File: src/rtl/hmcad_reg_arbiter_if.sv
// Requester-side and SPI-transceiver-side signals of the HMCAD register-write arbiter.
// The arbiter connects through the slave modport; the requesters and transceiver use master.
interface hmcad_reg_arbiter_if #(
   parameter int NUM_REQ = 4
);
   logic [NUM_REQ-1:0]    req_valid;
   logic [8*NUM_REQ-1:0]  req_addr;
   logic [16*NUM_REQ-1:0] req_value;
   logic [NUM_REQ-1:0]    req_done;
   logic [NUM_REQ-1:0]    req_err;
   logic                  busy;
   logic                  shift_en;
   logic [7:0]            tx_data;
   logic                  shift_done;
   logic                  spi_cs_n;

   modport slave (
      input  req_valid,
      input  req_addr,
      input  req_value,
      input  shift_done,
      output req_done,
      output req_err,
      output busy,
      output shift_en,
      output tx_data,
      output spi_cs_n
   );

   modport master (
      output req_valid,
      output req_addr,
      output req_value,
      output shift_done,
      input  req_done,
      input  req_err,
      input  busy,
      input  shift_en,
      input  tx_data,
      input  spi_cs_n
   );
endinterface

File: src/rtl/hmcad_reg_arbiter.sv
// Round-robin arbiter that serialises 8-bit-address / 16-bit-value register writes
// from several requesters onto one byte-wide SPI transceiver driving the ADC.
module hmcad_reg_arbiter #(
   parameter int NUM_REQ = 4,
   parameter int CS_GAP  = 8,
   parameter int TIMEOUT = 4095
) (
   input  logic               clk,
   input  logic               rst,
   hmcad_reg_arbiter_if.slave bus
);
   localparam int PTR_W  = $clog2(NUM_REQ);
   localparam int WAIT_W = $clog2(TIMEOUT + 1);

   localparam logic [PTR_W-1:0]  LAST_IDX  = PTR_W'(NUM_REQ - 1);
   localparam logic [WAIT_W-1:0] WAIT_LAST = WAIT_W'(TIMEOUT - 1);
   localparam logic [7:0]        GAP_LOAD  = 8'(CS_GAP);

   typedef enum logic [2:0] {
      IDLE,
      SETUP,
      ADDR,
      HI,
      LO,
      GAP
   } state_t;

   state_t               state_reg,    state_next;
   logic [PTR_W-1:0]     rr_ptr_reg,   rr_ptr_next;
   logic [PTR_W-1:0]     grant_reg,    grant_next;
   logic [7:0]           addr_reg,     addr_next;
   logic [15:0]          value_reg,    value_next;
   logic [WAIT_W-1:0]    wait_cnt_reg, wait_cnt_next;
   logic [7:0]           gap_cnt_reg,  gap_cnt_next;
   logic                 cs_n_reg,     cs_n_next;
   logic                 shift_en_reg, shift_en_next;
   logic [7:0]           tx_data_reg,  tx_data_next;
   logic [NUM_REQ-1:0]   done_reg,     done_next;
   logic [NUM_REQ-1:0]   err_reg,      err_next;
   logic                 end_xfer;

   logic [7:0]           addr_arr  [NUM_REQ];
   logic [15:0]          value_arr [NUM_REQ];
   logic [PTR_W-1:0]     rot_idx   [NUM_REQ];
   logic [NUM_REQ-1:0]   rot_valid;
   logic [PTR_W-1:0]     sel_idx;
   logic                 any_valid;

   // Slot gi of the rotated view is requester (rr_ptr + gi) mod NUM_REQ.
   generate
      for (genvar gi = 0; gi < NUM_REQ; gi++) begin : g_req
         logic [PTR_W:0] rot_sum;

         assign addr_arr[gi]  = bus.req_addr[8*gi +: 8];
         assign value_arr[gi] = bus.req_value[16*gi +: 16];
         assign rot_sum       = {1'b0, rr_ptr_reg} + (PTR_W+1)'(gi);
         assign rot_idx[gi]   = (rot_sum >= (PTR_W+1)'(NUM_REQ))
                                ? PTR_W'(rot_sum - (PTR_W+1)'(NUM_REQ))
                                : rot_sum[PTR_W-1:0];
         assign rot_valid[gi] = bus.req_valid[rot_idx[gi]];
      end
   endgenerate

   assign any_valid = |bus.req_valid;

   always_comb begin
      sel_idx = rr_ptr_reg;
      for (int i = NUM_REQ - 1; i >= 0; i--) begin
         if (rot_valid[i]) begin
            sel_idx = rot_idx[i];
         end
      end
   end

   always_comb begin
      state_next    = state_reg;
      rr_ptr_next   = rr_ptr_reg;
      grant_next    = grant_reg;
      addr_next     = addr_reg;
      value_next    = value_reg;
      wait_cnt_next = wait_cnt_reg;
      gap_cnt_next  = gap_cnt_reg;
      cs_n_next     = cs_n_reg;
      shift_en_next = 1'b0;
      tx_data_next  = tx_data_reg;
      done_next     = '0;
      err_next      = '0;
      end_xfer      = 1'b0;

      case (state_reg)
         IDLE: begin
            if (any_valid) begin
               grant_next = sel_idx;
               addr_next  = addr_arr[sel_idx];
               value_next = value_arr[sel_idx];
               cs_n_next  = 1'b0;
               state_next = SETUP;
            end
         end

         SETUP: begin
            shift_en_next = 1'b1;
            tx_data_next  = addr_reg;
            wait_cnt_next = '0;
            state_next    = ADDR;
         end

         ADDR, HI, LO: begin
            if (bus.shift_done) begin
               wait_cnt_next = '0;
               if (state_reg == ADDR) begin
                  shift_en_next = 1'b1;
                  tx_data_next  = value_reg[15:8];
                  state_next    = HI;
               end else if (state_reg == HI) begin
                  shift_en_next = 1'b1;
                  tx_data_next  = value_reg[7:0];
                  state_next    = LO;
               end else begin
                  end_xfer             = 1'b1;
                  done_next[grant_reg] = 1'b1;
               end
            end else if (wait_cnt_reg == WAIT_LAST) begin
               // The edge that would bring the count to TIMEOUT aborts the write.
               end_xfer            = 1'b1;
               err_next[grant_reg] = 1'b1;
            end else begin
               wait_cnt_next = wait_cnt_reg + WAIT_W'(1);
            end

            if (end_xfer) begin
               cs_n_next    = 1'b1;
               rr_ptr_next  = (grant_reg == LAST_IDX) ? '0 : grant_reg + PTR_W'(1);
               gap_cnt_next = GAP_LOAD;
               // A zero gap skips GAP so chip select is high only for the IDLE cycle.
               state_next   = (CS_GAP == 0) ? IDLE : GAP;
            end
         end

         GAP: begin
            if (gap_cnt_reg <= 8'd1) begin
               state_next = IDLE;
            end else begin
               gap_cnt_next = gap_cnt_reg - 8'd1;
            end
         end

         default: begin
            state_next = IDLE;
         end
      endcase
   end

   always_ff @(posedge clk or posedge rst) begin
      if (rst) begin
         state_reg    <= IDLE;
         rr_ptr_reg   <= '0;
         grant_reg    <= '0;
         addr_reg     <= '0;
         value_reg    <= '0;
         wait_cnt_reg <= '0;
         gap_cnt_reg  <= '0;
         cs_n_reg     <= 1'b1;
         shift_en_reg <= 1'b0;
         tx_data_reg  <= '0;
         done_reg     <= '0;
         err_reg      <= '0;
      end else begin
         state_reg    <= state_next;
         rr_ptr_reg   <= rr_ptr_next;
         grant_reg    <= grant_next;
         addr_reg     <= addr_next;
         value_reg    <= value_next;
         wait_cnt_reg <= wait_cnt_next;
         gap_cnt_reg  <= gap_cnt_next;
         cs_n_reg     <= cs_n_next;
         shift_en_reg <= shift_en_next;
         tx_data_reg  <= tx_data_next;
         done_reg     <= done_next;
         err_reg      <= err_next;
      end
   end

   assign bus.req_done = done_reg;
   assign bus.req_err  = err_reg;
   assign bus.busy     = (state_reg != IDLE);
   assign bus.shift_en = shift_en_reg;
   assign bus.tx_data  = tx_data_reg;
   assign bus.spi_cs_n = cs_n_reg;
endmodule

File: src/flat_wrapper.sv
// flat-port wrapper written by rule: the top's interface ports become plain ports
module hmcad_reg_arbiter_flat 
#(
   parameter int NUM_REQ = 4,
   parameter int CS_GAP  = 8,
   parameter int TIMEOUT = 4095
)
  (clk, rst, bus_req_valid, bus_req_addr, bus_req_value, bus_shift_done, bus_req_done, bus_req_err, bus_busy, bus_shift_en, bus_tx_data, bus_spi_cs_n);
  hmcad_reg_arbiter_if #(.NUM_REQ(NUM_REQ)) bus_i ();
  input  logic clk;
  input  logic rst;
  input wire logic [$bits(bus_i.req_valid)-1:0] bus_req_valid;
  input wire logic [$bits(bus_i.req_addr)-1:0] bus_req_addr;
  input wire logic [$bits(bus_i.req_value)-1:0] bus_req_value;
  input wire logic [$bits(bus_i.shift_done)-1:0] bus_shift_done;
  output wire logic [$bits(bus_i.req_done)-1:0] bus_req_done;
  output wire logic [$bits(bus_i.req_err)-1:0] bus_req_err;
  output wire logic [$bits(bus_i.busy)-1:0] bus_busy;
  output wire logic [$bits(bus_i.shift_en)-1:0] bus_shift_en;
  output wire logic [$bits(bus_i.tx_data)-1:0] bus_tx_data;
  output wire logic [$bits(bus_i.spi_cs_n)-1:0] bus_spi_cs_n;
  assign bus_i.req_valid = bus_req_valid;
  assign bus_i.req_addr = bus_req_addr;
  assign bus_i.req_value = bus_req_value;
  assign bus_i.shift_done = bus_shift_done;
  assign bus_req_done = bus_i.req_done;
  assign bus_req_err = bus_i.req_err;
  assign bus_busy = bus_i.busy;
  assign bus_shift_en = bus_i.shift_en;
  assign bus_tx_data = bus_i.tx_data;
  assign bus_spi_cs_n = bus_i.spi_cs_n;
  hmcad_reg_arbiter #(.NUM_REQ(NUM_REQ), .CS_GAP(CS_GAP), .TIMEOUT(TIMEOUT)) u_core (.clk(clk), .rst(rst), .bus(bus_i));
endmodule
File: config.mk
export PLATFORM = ihp-sg13g2
export DESIGN_NAME = hmcad_reg_arbiter_flat
export DESIGN_NICKNAME = d
export VERILOG_FILES = /design/src/rtl/hmcad_reg_arbiter_if.sv /design/src/rtl/hmcad_reg_arbiter.sv /design/src/flat_wrapper.sv
export SDC_FILE = /design/constraint.sdc
export NUM_CORES = 1
export LEC_CHECK = 0
export BUFFER_PORTS_ARGS = -buffer_cell sg13g2_buf_4
export CAP_MARGIN = 15
export CELL_PAD_IN_SITES_DETAIL_PLACEMENT = 1
export CELL_PAD_IN_SITES_GLOBAL_PLACEMENT = 2
export CORE_UTILIZATION = 35
export CTS_BUF_LIST = sg13g2_buf_4 sg13g2_buf_8
export DETAILED_ROUTE_END_ITERATION = 10
export GPL_TIMING_DRIVEN = 0
export PLACE_DENSITY_LB_ADDON = 0.1
export SYNTH_ARGS = -nofsm -noshare
export SYNTH_HDL_FRONTEND = slang
export SYNTH_SLANG_ARGS = --single-unit
File: constraint.sdc
create_clock -name clk -period 2.2 [get_ports clk]
set_clock_uncertainty 0.1 [all_clocks]
set_input_delay 0.11 -clock clk [delete_from_list [all_inputs] [get_ports clk]]
set_output_delay 0.11 -clock clk [all_outputs]
set_load 0.05 [all_outputs]
==> results of run 1 <==
-- Yosys cell counts (3+ instances only) --
master,count
a21o_1,5
a21oi_1,9
a221oi_1,34
a22oi_1,34
and2_1,5
and3_1,26
buf_1,7
buf_2,21
buf_4,6
buf_8,7
dfrbpq_1,69
inv_1,64
mux2_1,26
nand2_1,23
nand2b_1,8
nand3_1,3
nand3b_1,4
nand4_1,6
nor2_1,26
nor2b_1,34
nor3_1,6
o21ai_1,22
or2_1,3
or3_1,4
xnor2_1,3
xor2_1,11
-- per-layer routing --
layer	GRT usage, %	up-vias
Metal3	12.0	51
Metal5	0	-
Metal1	-	2080
Metal2	21.2	1770
Metal4	0	0
-- where the power goes --
| group | switching (mW) | internal [mW] | total (mW) |
|---|---|---|---|
| Sequential | 0.210 | 2.35 | 2.56 |
| Clock | 0.358 | 0.576 | 0.935 |
| Combinational | 1.24 | 1.08 | 2.31 |
-- final timing paths --
check                                      start                     to  slack [ns]
setup / recovery            u_core.rr_ptr_reg[1]    u_core.value_reg[5]        0.17
hold / removal                   bus_req_addr[7]     u_core.addr_reg[7]        0.03
setup reg to reg            u_core.rr_ptr_reg[1]    u_core.value_reg[5]        0.17
hold reg to reg            u_core.gap_cnt_reg[7]  u_core.gap_cnt_reg[7]        0.19
max in group asynchronous                    rst   u_core.value_reg[14]        1.26
min in group asynchronous                    rst    u_core.state_reg[2]        0.16
-- cell type report --
type                            instances  area (um2)
Fill cell                            1466       11000
Buffer                                 41         494
Sequential cell                        69        3380
Multi-Input combinational cell        303        3450
Inverter                               65         356
Clock buffer                           17         401
Timing Repair Buffer                  160        2020
Clock inverter                         11        59.9
-- through the flow --
step,area (um2),hold slack [ns]
after detailed placement,9700,0.177
after global placement,9400,0.166
after global routing,10200,0.00443
after CTS,10200,0.0165
final,10200,0.0308
after floorplan,7670,0.155
-- cell families (layout without fill, tap and decap cells) --
kind of cell,Yosys count,count (layout),synth area share (%)
multiplexers,27,27,6.41
XOR/XNOR,14,14,2.65
AO/OA/AOI/OAI,106,106,16.1
flip-flops,69,69,44.0
buffers and inverters,106,294,11.1
AND/OR/NAND/NOR,156,156,19.7
-- worst reg2reg max path: cells and delay by family, from the launching register on --
family | cells | stage delay [ns]
mux | 1 | 0.15
compound gates | 4 | 0.50
flops | 1 | 0.17
buf+inv | 7 | 0.97
==> impl_metrics.py, run 1 <==
metrics = {
    "die": {
        "start_util_pct": 36.3,
        "coreArea_um2": 21200,
        "fp.dieW_um": 183,
        "io_pins": 122,
        "die_h_um": 183,
        "die_area_um2": 33500,
        "num_rows": 38,
        "well_tap_count": 0,
    },
    "grt": {
        "grt_pass1_wl_um": 30600,
        "grt_usage_pct": 8.06,
        "grt_max_degree": 17,
        "antenna_found_initial": 0,
        "grt_pass1_vias": 4398,
        "grt-ovfl-total": 0,
    },
    "worst_setup_path": {
        "crit_required_ns": 2.18,
        "path_common_cell": "buf_1",
        "critPathTopFamily": "buffers and inverters",
        "crit_fanout": 8,
        "worst_setup_path_start_kind": "flip-flop",
        "slowest_stage": "buf_1",
        "worstPathArrival_ns": 2.01,
        "path_cells": "buf_4 > buf_1 > mux2_1 > a22oi_1 > o21ai_1 > buf_2 > buf_8 > buf_1 > buf_8 > buf_1 > a22oi_1 > a221oi_1",
        "cp_num_buf_inv": 7,
        "r2r_cells": 12,
        "critical_path_depth": 12,
        "path_class": "reg2reg",
        "cp-end-kind": "flip-flop",
        "max_stage_delay_ns": 0.21,
    },
    "logic_synthesis": {
        "synth_area_um2": 7670,
        "ys_ff_latch": 69,
        "postSynthNetCount": 581,
        "synth_top_area_share_pct": 44.0,
        "ys.warnings.count": 1,
        "syn_inst": 478,
        "synth.avg_cell_area_um2": 16.1,
        "ys_types": 35,
        "synth_ff_type": "dfrbpq_1",
        "seq_area_frac_synth_pct": 44.0,
        "synth_top_cell_by_area": "dfrbpq_1",
        "netlist_top_cells_area": "dfrbpq_1 44%, a221oi_1 6.4%, mux2_1 6.1%",
    },
    "cts": {
        "postCtsHoldBufs": 0,
        "tritoncts": "done",
        "clk_pin_slew_ns": 0.03,
        "ctsResizeCount": 0,
        "cts_made_buffers": 17,
        "clk-insertion-delay-late_ns": 0.23,
        "clock-sinks": 69,
        "post-cts-setup-buffers": 0,
        "clock_path_buffers": 2,
        "cts.htree.levels": 4,
        "clock_tree.root_cell": "buf_8",
    },
    "worst_hold_path": {
        "hold_path_depth": 3,
        "min_path_type": "in2reg",
    },
    "sta": {
        "hold_viol_final": 0,
        "finalCritPeriodShare_pct": 92.4,
        "grt_setup_unrepaired": "no",
        "finalCriticalPeriod_ns": 2.03,
        "setup-violations-final": 0,
        "slew_violations": 0,
        "max_freq_mhz": 492,
        "worst-slew-pin-transition_ns": 0.329,
        "setup_tns_ns": 0,
        "max_slew_margin_pct": 86.9,
        "fanout_violations": 1,
        "setup_ws_ns": 0.168,
    },
    "detailed_routing": {
        "top_layer": "Metal4",
        "first_pass_iters": 4,
        "ant_nets": 0,
        "dr.first_iter.drc_count": 158,
        "post_drt_wl_per_cell_um": 29.9,
        "viasPerCell": 5.86,
        "drc": 0,
        "wl_metal2_um": 11500,
        "vias": 3901,
        "wl_metal4_um": 278,
        "routed_wirelength_um": 19900,
        "wl_metal3_um": 8200,
    },
    "layout": {
        "final_common_cell": "buf_4",
        "antenna_cells": 0,
        "post_route_cells_drive_above_1_share_pct": 26.7,
        "final_cell_mix": "125 x buf_4, 75 x inv_1, 69 x dfrbpq_1",
        "area_growth_pct": 32.4,
        "instances_no_fill": 666,
        "largest_register_ffs": 16,
        "fin_nets": 760,
        "finish.utilization_pct": 48.0,
    },
    "placed_design": {
        "gp_congestion": 0.571,
        "dp.cells": 638,
        "hpwl_um": 16600,
        "io_buffers": 119,
        "dp_slack_ns": 0.171,
    },
    "pwr": {
        "peakVddDrop_uv": 5400,
        "power_mw": 5.81,
        "p_leak_nw": 701,
        "p_per_area_nw_per_um2": 571,
    },
    "outcome": {
        "status": "finished, violations left",
        "violations": "fanout limit",
    },
    "flow_run": {
        "drv_cap": 0,
    },
}
(Power assumes the default switching activity.)
==> run 2, diff against run 1 <==
--- a/config.mk
+++ b/config.mk
@@ -5,11 +5,12 @@
 export SDC_FILE = /design/constraint.sdc
 export NUM_CORES = 1
 export LEC_CHECK = 0
+export ABC_AREA = 1
 export BUFFER_PORTS_ARGS = -buffer_cell sg13g2_buf_4
 export CAP_MARGIN = 15
 export CELL_PAD_IN_SITES_DETAIL_PLACEMENT = 1
 export CELL_PAD_IN_SITES_GLOBAL_PLACEMENT = 2
-export CORE_UTILIZATION = 35
+export CORE_UTILIZATION = 33
 export CTS_BUF_LIST = sg13g2_buf_4 sg13g2_buf_8
 export DETAILED_ROUTE_END_ITERATION = 10
 export GPL_TIMING_DRIVEN = 0
==> impl_metrics.py, run 2 <==
metrics = {
    "pwr": {
        "p_int_mw": 4.27,
        "seq_power_share_pct": 37.4,
        "power_mw": 6.80,
        "combPwrFrac_pct": 48.6,
        "p_leak_nw": 795,
        "p_per_area_nw_per_um2": 658,
        "peakVddDrop_uv": 16800,
        "clockPowerShare_pct": 14.0,
        "switching_share_pct": 37.1,
        "p_switching_mw": 2.53,
    },
    "layout": {
        "final_cell_mix": "131 x buf_4, 120 x nand2_1, 79 x inv_1, 79 x nand3_1, 69 x dfrbpq_1",
        "fin_nets": 871,
        "post_route_cells_drive_above_1_share_pct": 23.0,
        "antenna_cells": 0,
        "area_growth_pct": 32.5,
        "largest_register_ffs": 16,
        "instances_no_fill": 777,
        "final_common_cell": "buf_4",
        "finish.utilization_pct": 44.6,
    },
    "die": {
        "well_tap_count": 0,
        "start_util_pct": 33.7,
        "fp.dieW_um": 189,
        "coreArea_um2": 23200,
        "num_rows": 40,
        "io_pins": 122,
        "die_area_um2": 35600,
        "die_h_um": 189,
    },
    "sta": {
        "grt_setup_unrepaired": "no",
        "max_slew_margin_pct": 87.7,
        "worst-slew-pin-transition_ns": 0.309,
        "setup_tns_ns": 0,
        "slew_violations": 0,
        "hold_viol_final": 0,
        "setup_ws_ns": 0.231,
        "max_freq_mhz": 508,
        "finalCriticalPeriod_ns": 1.97,
        "fanout_violations": 1,
        "setup-violations-final": 0,
        "finalCritPeriodShare_pct": 89.5,
    },
    "cts": {
        "cts_made_buffers": 17,
        "clk_pin_slew_ns": 0.03,
        "cts.htree.levels": 4,
        "clk-insertion-delay-late_ns": 0.22,
        "clock_tree.root_cell": "buf_8",
        "clock-sinks": 69,
        "clock_path_buffers": 2,
        "tritoncts": "done",
        "post-cts-setup-buffers": 0,
    },
    "placed_design": {
        "dp.cells": 749,
        "hpwl_um": 17300,
        "gp_congestion": 0.551,
        "io_buffers": 121,
        "dp_slack_ns": -0.178,
    },
    "logic_synthesis": {
        "synth_area_um2": 7790,
        "ys_types": 29,
        "ys.warnings.count": 1,
        "synth.avg_cell_area_um2": 13.2,
        "synth_common_cells": "121 x nand2_1, 79 x nand3_1, 69 x dfrbpq_1, 69 x inv_1, 59 x nand2b_1",
        "postSynthNetCount": 695,
        "synth_top_cell_by_area": "dfrbpq_1",
        "seq_area_frac_synth_pct": 43.4,
        "netlist_top_cells_area": "dfrbpq_1 43%, nand2_1 11%, nand3_1 9.2%",
        "synth_ff_type": "dfrbpq_1",
        "synth.most_common_cell": "nand2_1",
        "ys_ff_latch": 69,
        "synth_top_area_share_pct": 43.4,
        "syn_inst": 592,
    },
    "detailed_routing": {
        "ant_nets": 0,
        "post_drt_wl_per_cell_um": 26.7,
        "vias": 4312,
        "first_pass_iters": 4,
        "wl_metal4_um": 434,
        "routed_wirelength_um": 20700,
        "viasPerCell": 5.55,
        "wl_metal3_um": 8410,
        "dr.first_iter.drc_count": 176,
        "drc": 0,
        "wl_metal2_um": 11900,
    },
    "worst_setup_path": {
        "crit_required_ns": 2.21,
        "crit_fanout": 8,
        "cp-end-kind": "flip-flop",
        "worstPathArrival_ns": 1.98,
        "path_class": "reg2reg",
        "worst_setup_path_start_kind": "flip-flop",
    },
    "worst_hold_path": {
        "min_path_type": "in2reg",
    },
    "grt": {
        "grt_max_degree": 17,
        "grt_pass1_wl_um": 32600,
        "grt_pass1_vias": 4791,
        "grt-ovfl-total": 0,
        "antenna_found_initial": 0,
        "grt_usage_pct": 7.99,
    },
    "outcome": {
        "violations": "fanout limit",
        "status": "finished, violations left",
    },
    "flow_run": {
        "drv_cap": 0,
    },
}
## run 2: cell types whose count changed after synthesis, sizes merged, moves of 27 or more
cell | previous run | this run
nand2 | 23 | 127
nand3 | 3 | 79
nand2b | 8 | 59
a221oi | 34 | 0
nor2b | 34 | 4
a22oi | 34 | 6
mux2 | 27 | 0
## run 2: metrics by stage
| step | instance area (um2) | hold WS [ns] |
|---|---|---|
| 2_1_floorplan | 7790 | 0.145 |
| 3_3_place_gp | 9550 | 0.186 |
| 3_5_place_dp | 9810 | 0.193 |
| 4_1_cts | 10300 | 0.0351 |
| 5_1_grt | 10300 | 0.0326 |
| 6_report | 10300 | 0.0390 |
## run 2: metal layers
layer | vias up | global-route usage (%) | part of all wire (%)
Metal3 | 53 | 11.9 | 41
Metal1 | 2318 | - | -
Metal2 | 1941 | 21.1 | 57
Metal5 | - | 0 | 0
Metal4 | 0 | 0 | 2.1
## run 2: layout make-up
class | instances | area, um2
Buffer | 29 | 352
Multi-Input combinational cell | 423 | 3690
Fill cell | 1697 | 12800
Clock inverter | 11 | 59.9
Timing Repair Buffer | 157 | 2050
Sequential cell | 69 | 3380
Clock buffer | 17 | 401
Inverter | 71 | 396
## run 2: path summary, 6_finish.rpt
kind	startpoint	end	slack [ns]	cells past startpoint
worst min register to register	u_core.grant_reg[1]	u_core.bus.req_err[1]	0.20	1
max in group asynchronous	rst	u_core.rr_ptr_reg[1]	1.09	6
worst max-delay path	u_core.rr_ptr_reg[0]	u_core.value_reg[3]	0.23	20
worst min-delay path	bus_shift_done	u_core.bus.req_done[3]	0.04	3
min in group asynchronous	rst	u_core.wait_cnt_reg[3]	0.12	3
worst max register to register	u_core.rr_ptr_reg[0]	u_core.value_reg[3]	0.23	20
## run 2: kinds of logic (layout without fill, tap and decap cells)
kind of cell	after synthesis	in the layout	share of synthesized area [%]
compound gates	63	63	7.73
xor+xnor	4	4	0.745
buf+inv	100	285	9.57
flops	69	69	43.4
simple gates	356	356	38.6
## run 2: what timing repair did
action                                 CTS  global route
cloned                                   0             0
gates resized for setup                  4            11
setup endpoints to repair               18            19
hold buffers                             0             0
endpoints found under the hold margin    0             0
## run 2: power groups by stage
stage / combinational, mW / clock (mW) / sequential (mW)
2_1_floorplan: 2.06 / 0 / 2.64
3_5_place_dp: 3.29 / 0 / 2.56
6_report: 3.30 / 0.951 / 2.54
4_1_cts: 3.32 / 0.966 / 2.55
5_1_grt: 3.74 / 1.02 / 2.58
3_3_place_gp: 3.06 / 0 / 2.57
## run 2: critical path, stage by stage, from the launching register on
cell,delay [ns]
dfrbpq_1,0.19
buf_8,0.08
buf_4,0.11
inv_4,0.05
nor2_1,0.10
nor3_2,0.06
nor2_1,0.07
nand2_1,0.06
nand2_1,0.08
nand3_1,0.08
buf_2,0.11
nand2_1,0.06
buf_8,0.08
buf_4,0.11
buf_8,0.09
buf_2,0.12
nand2b_1,0.08
nand3_1,0.05
nand2_1,0.07
nand2_1,0.05
nand2_1,0.05
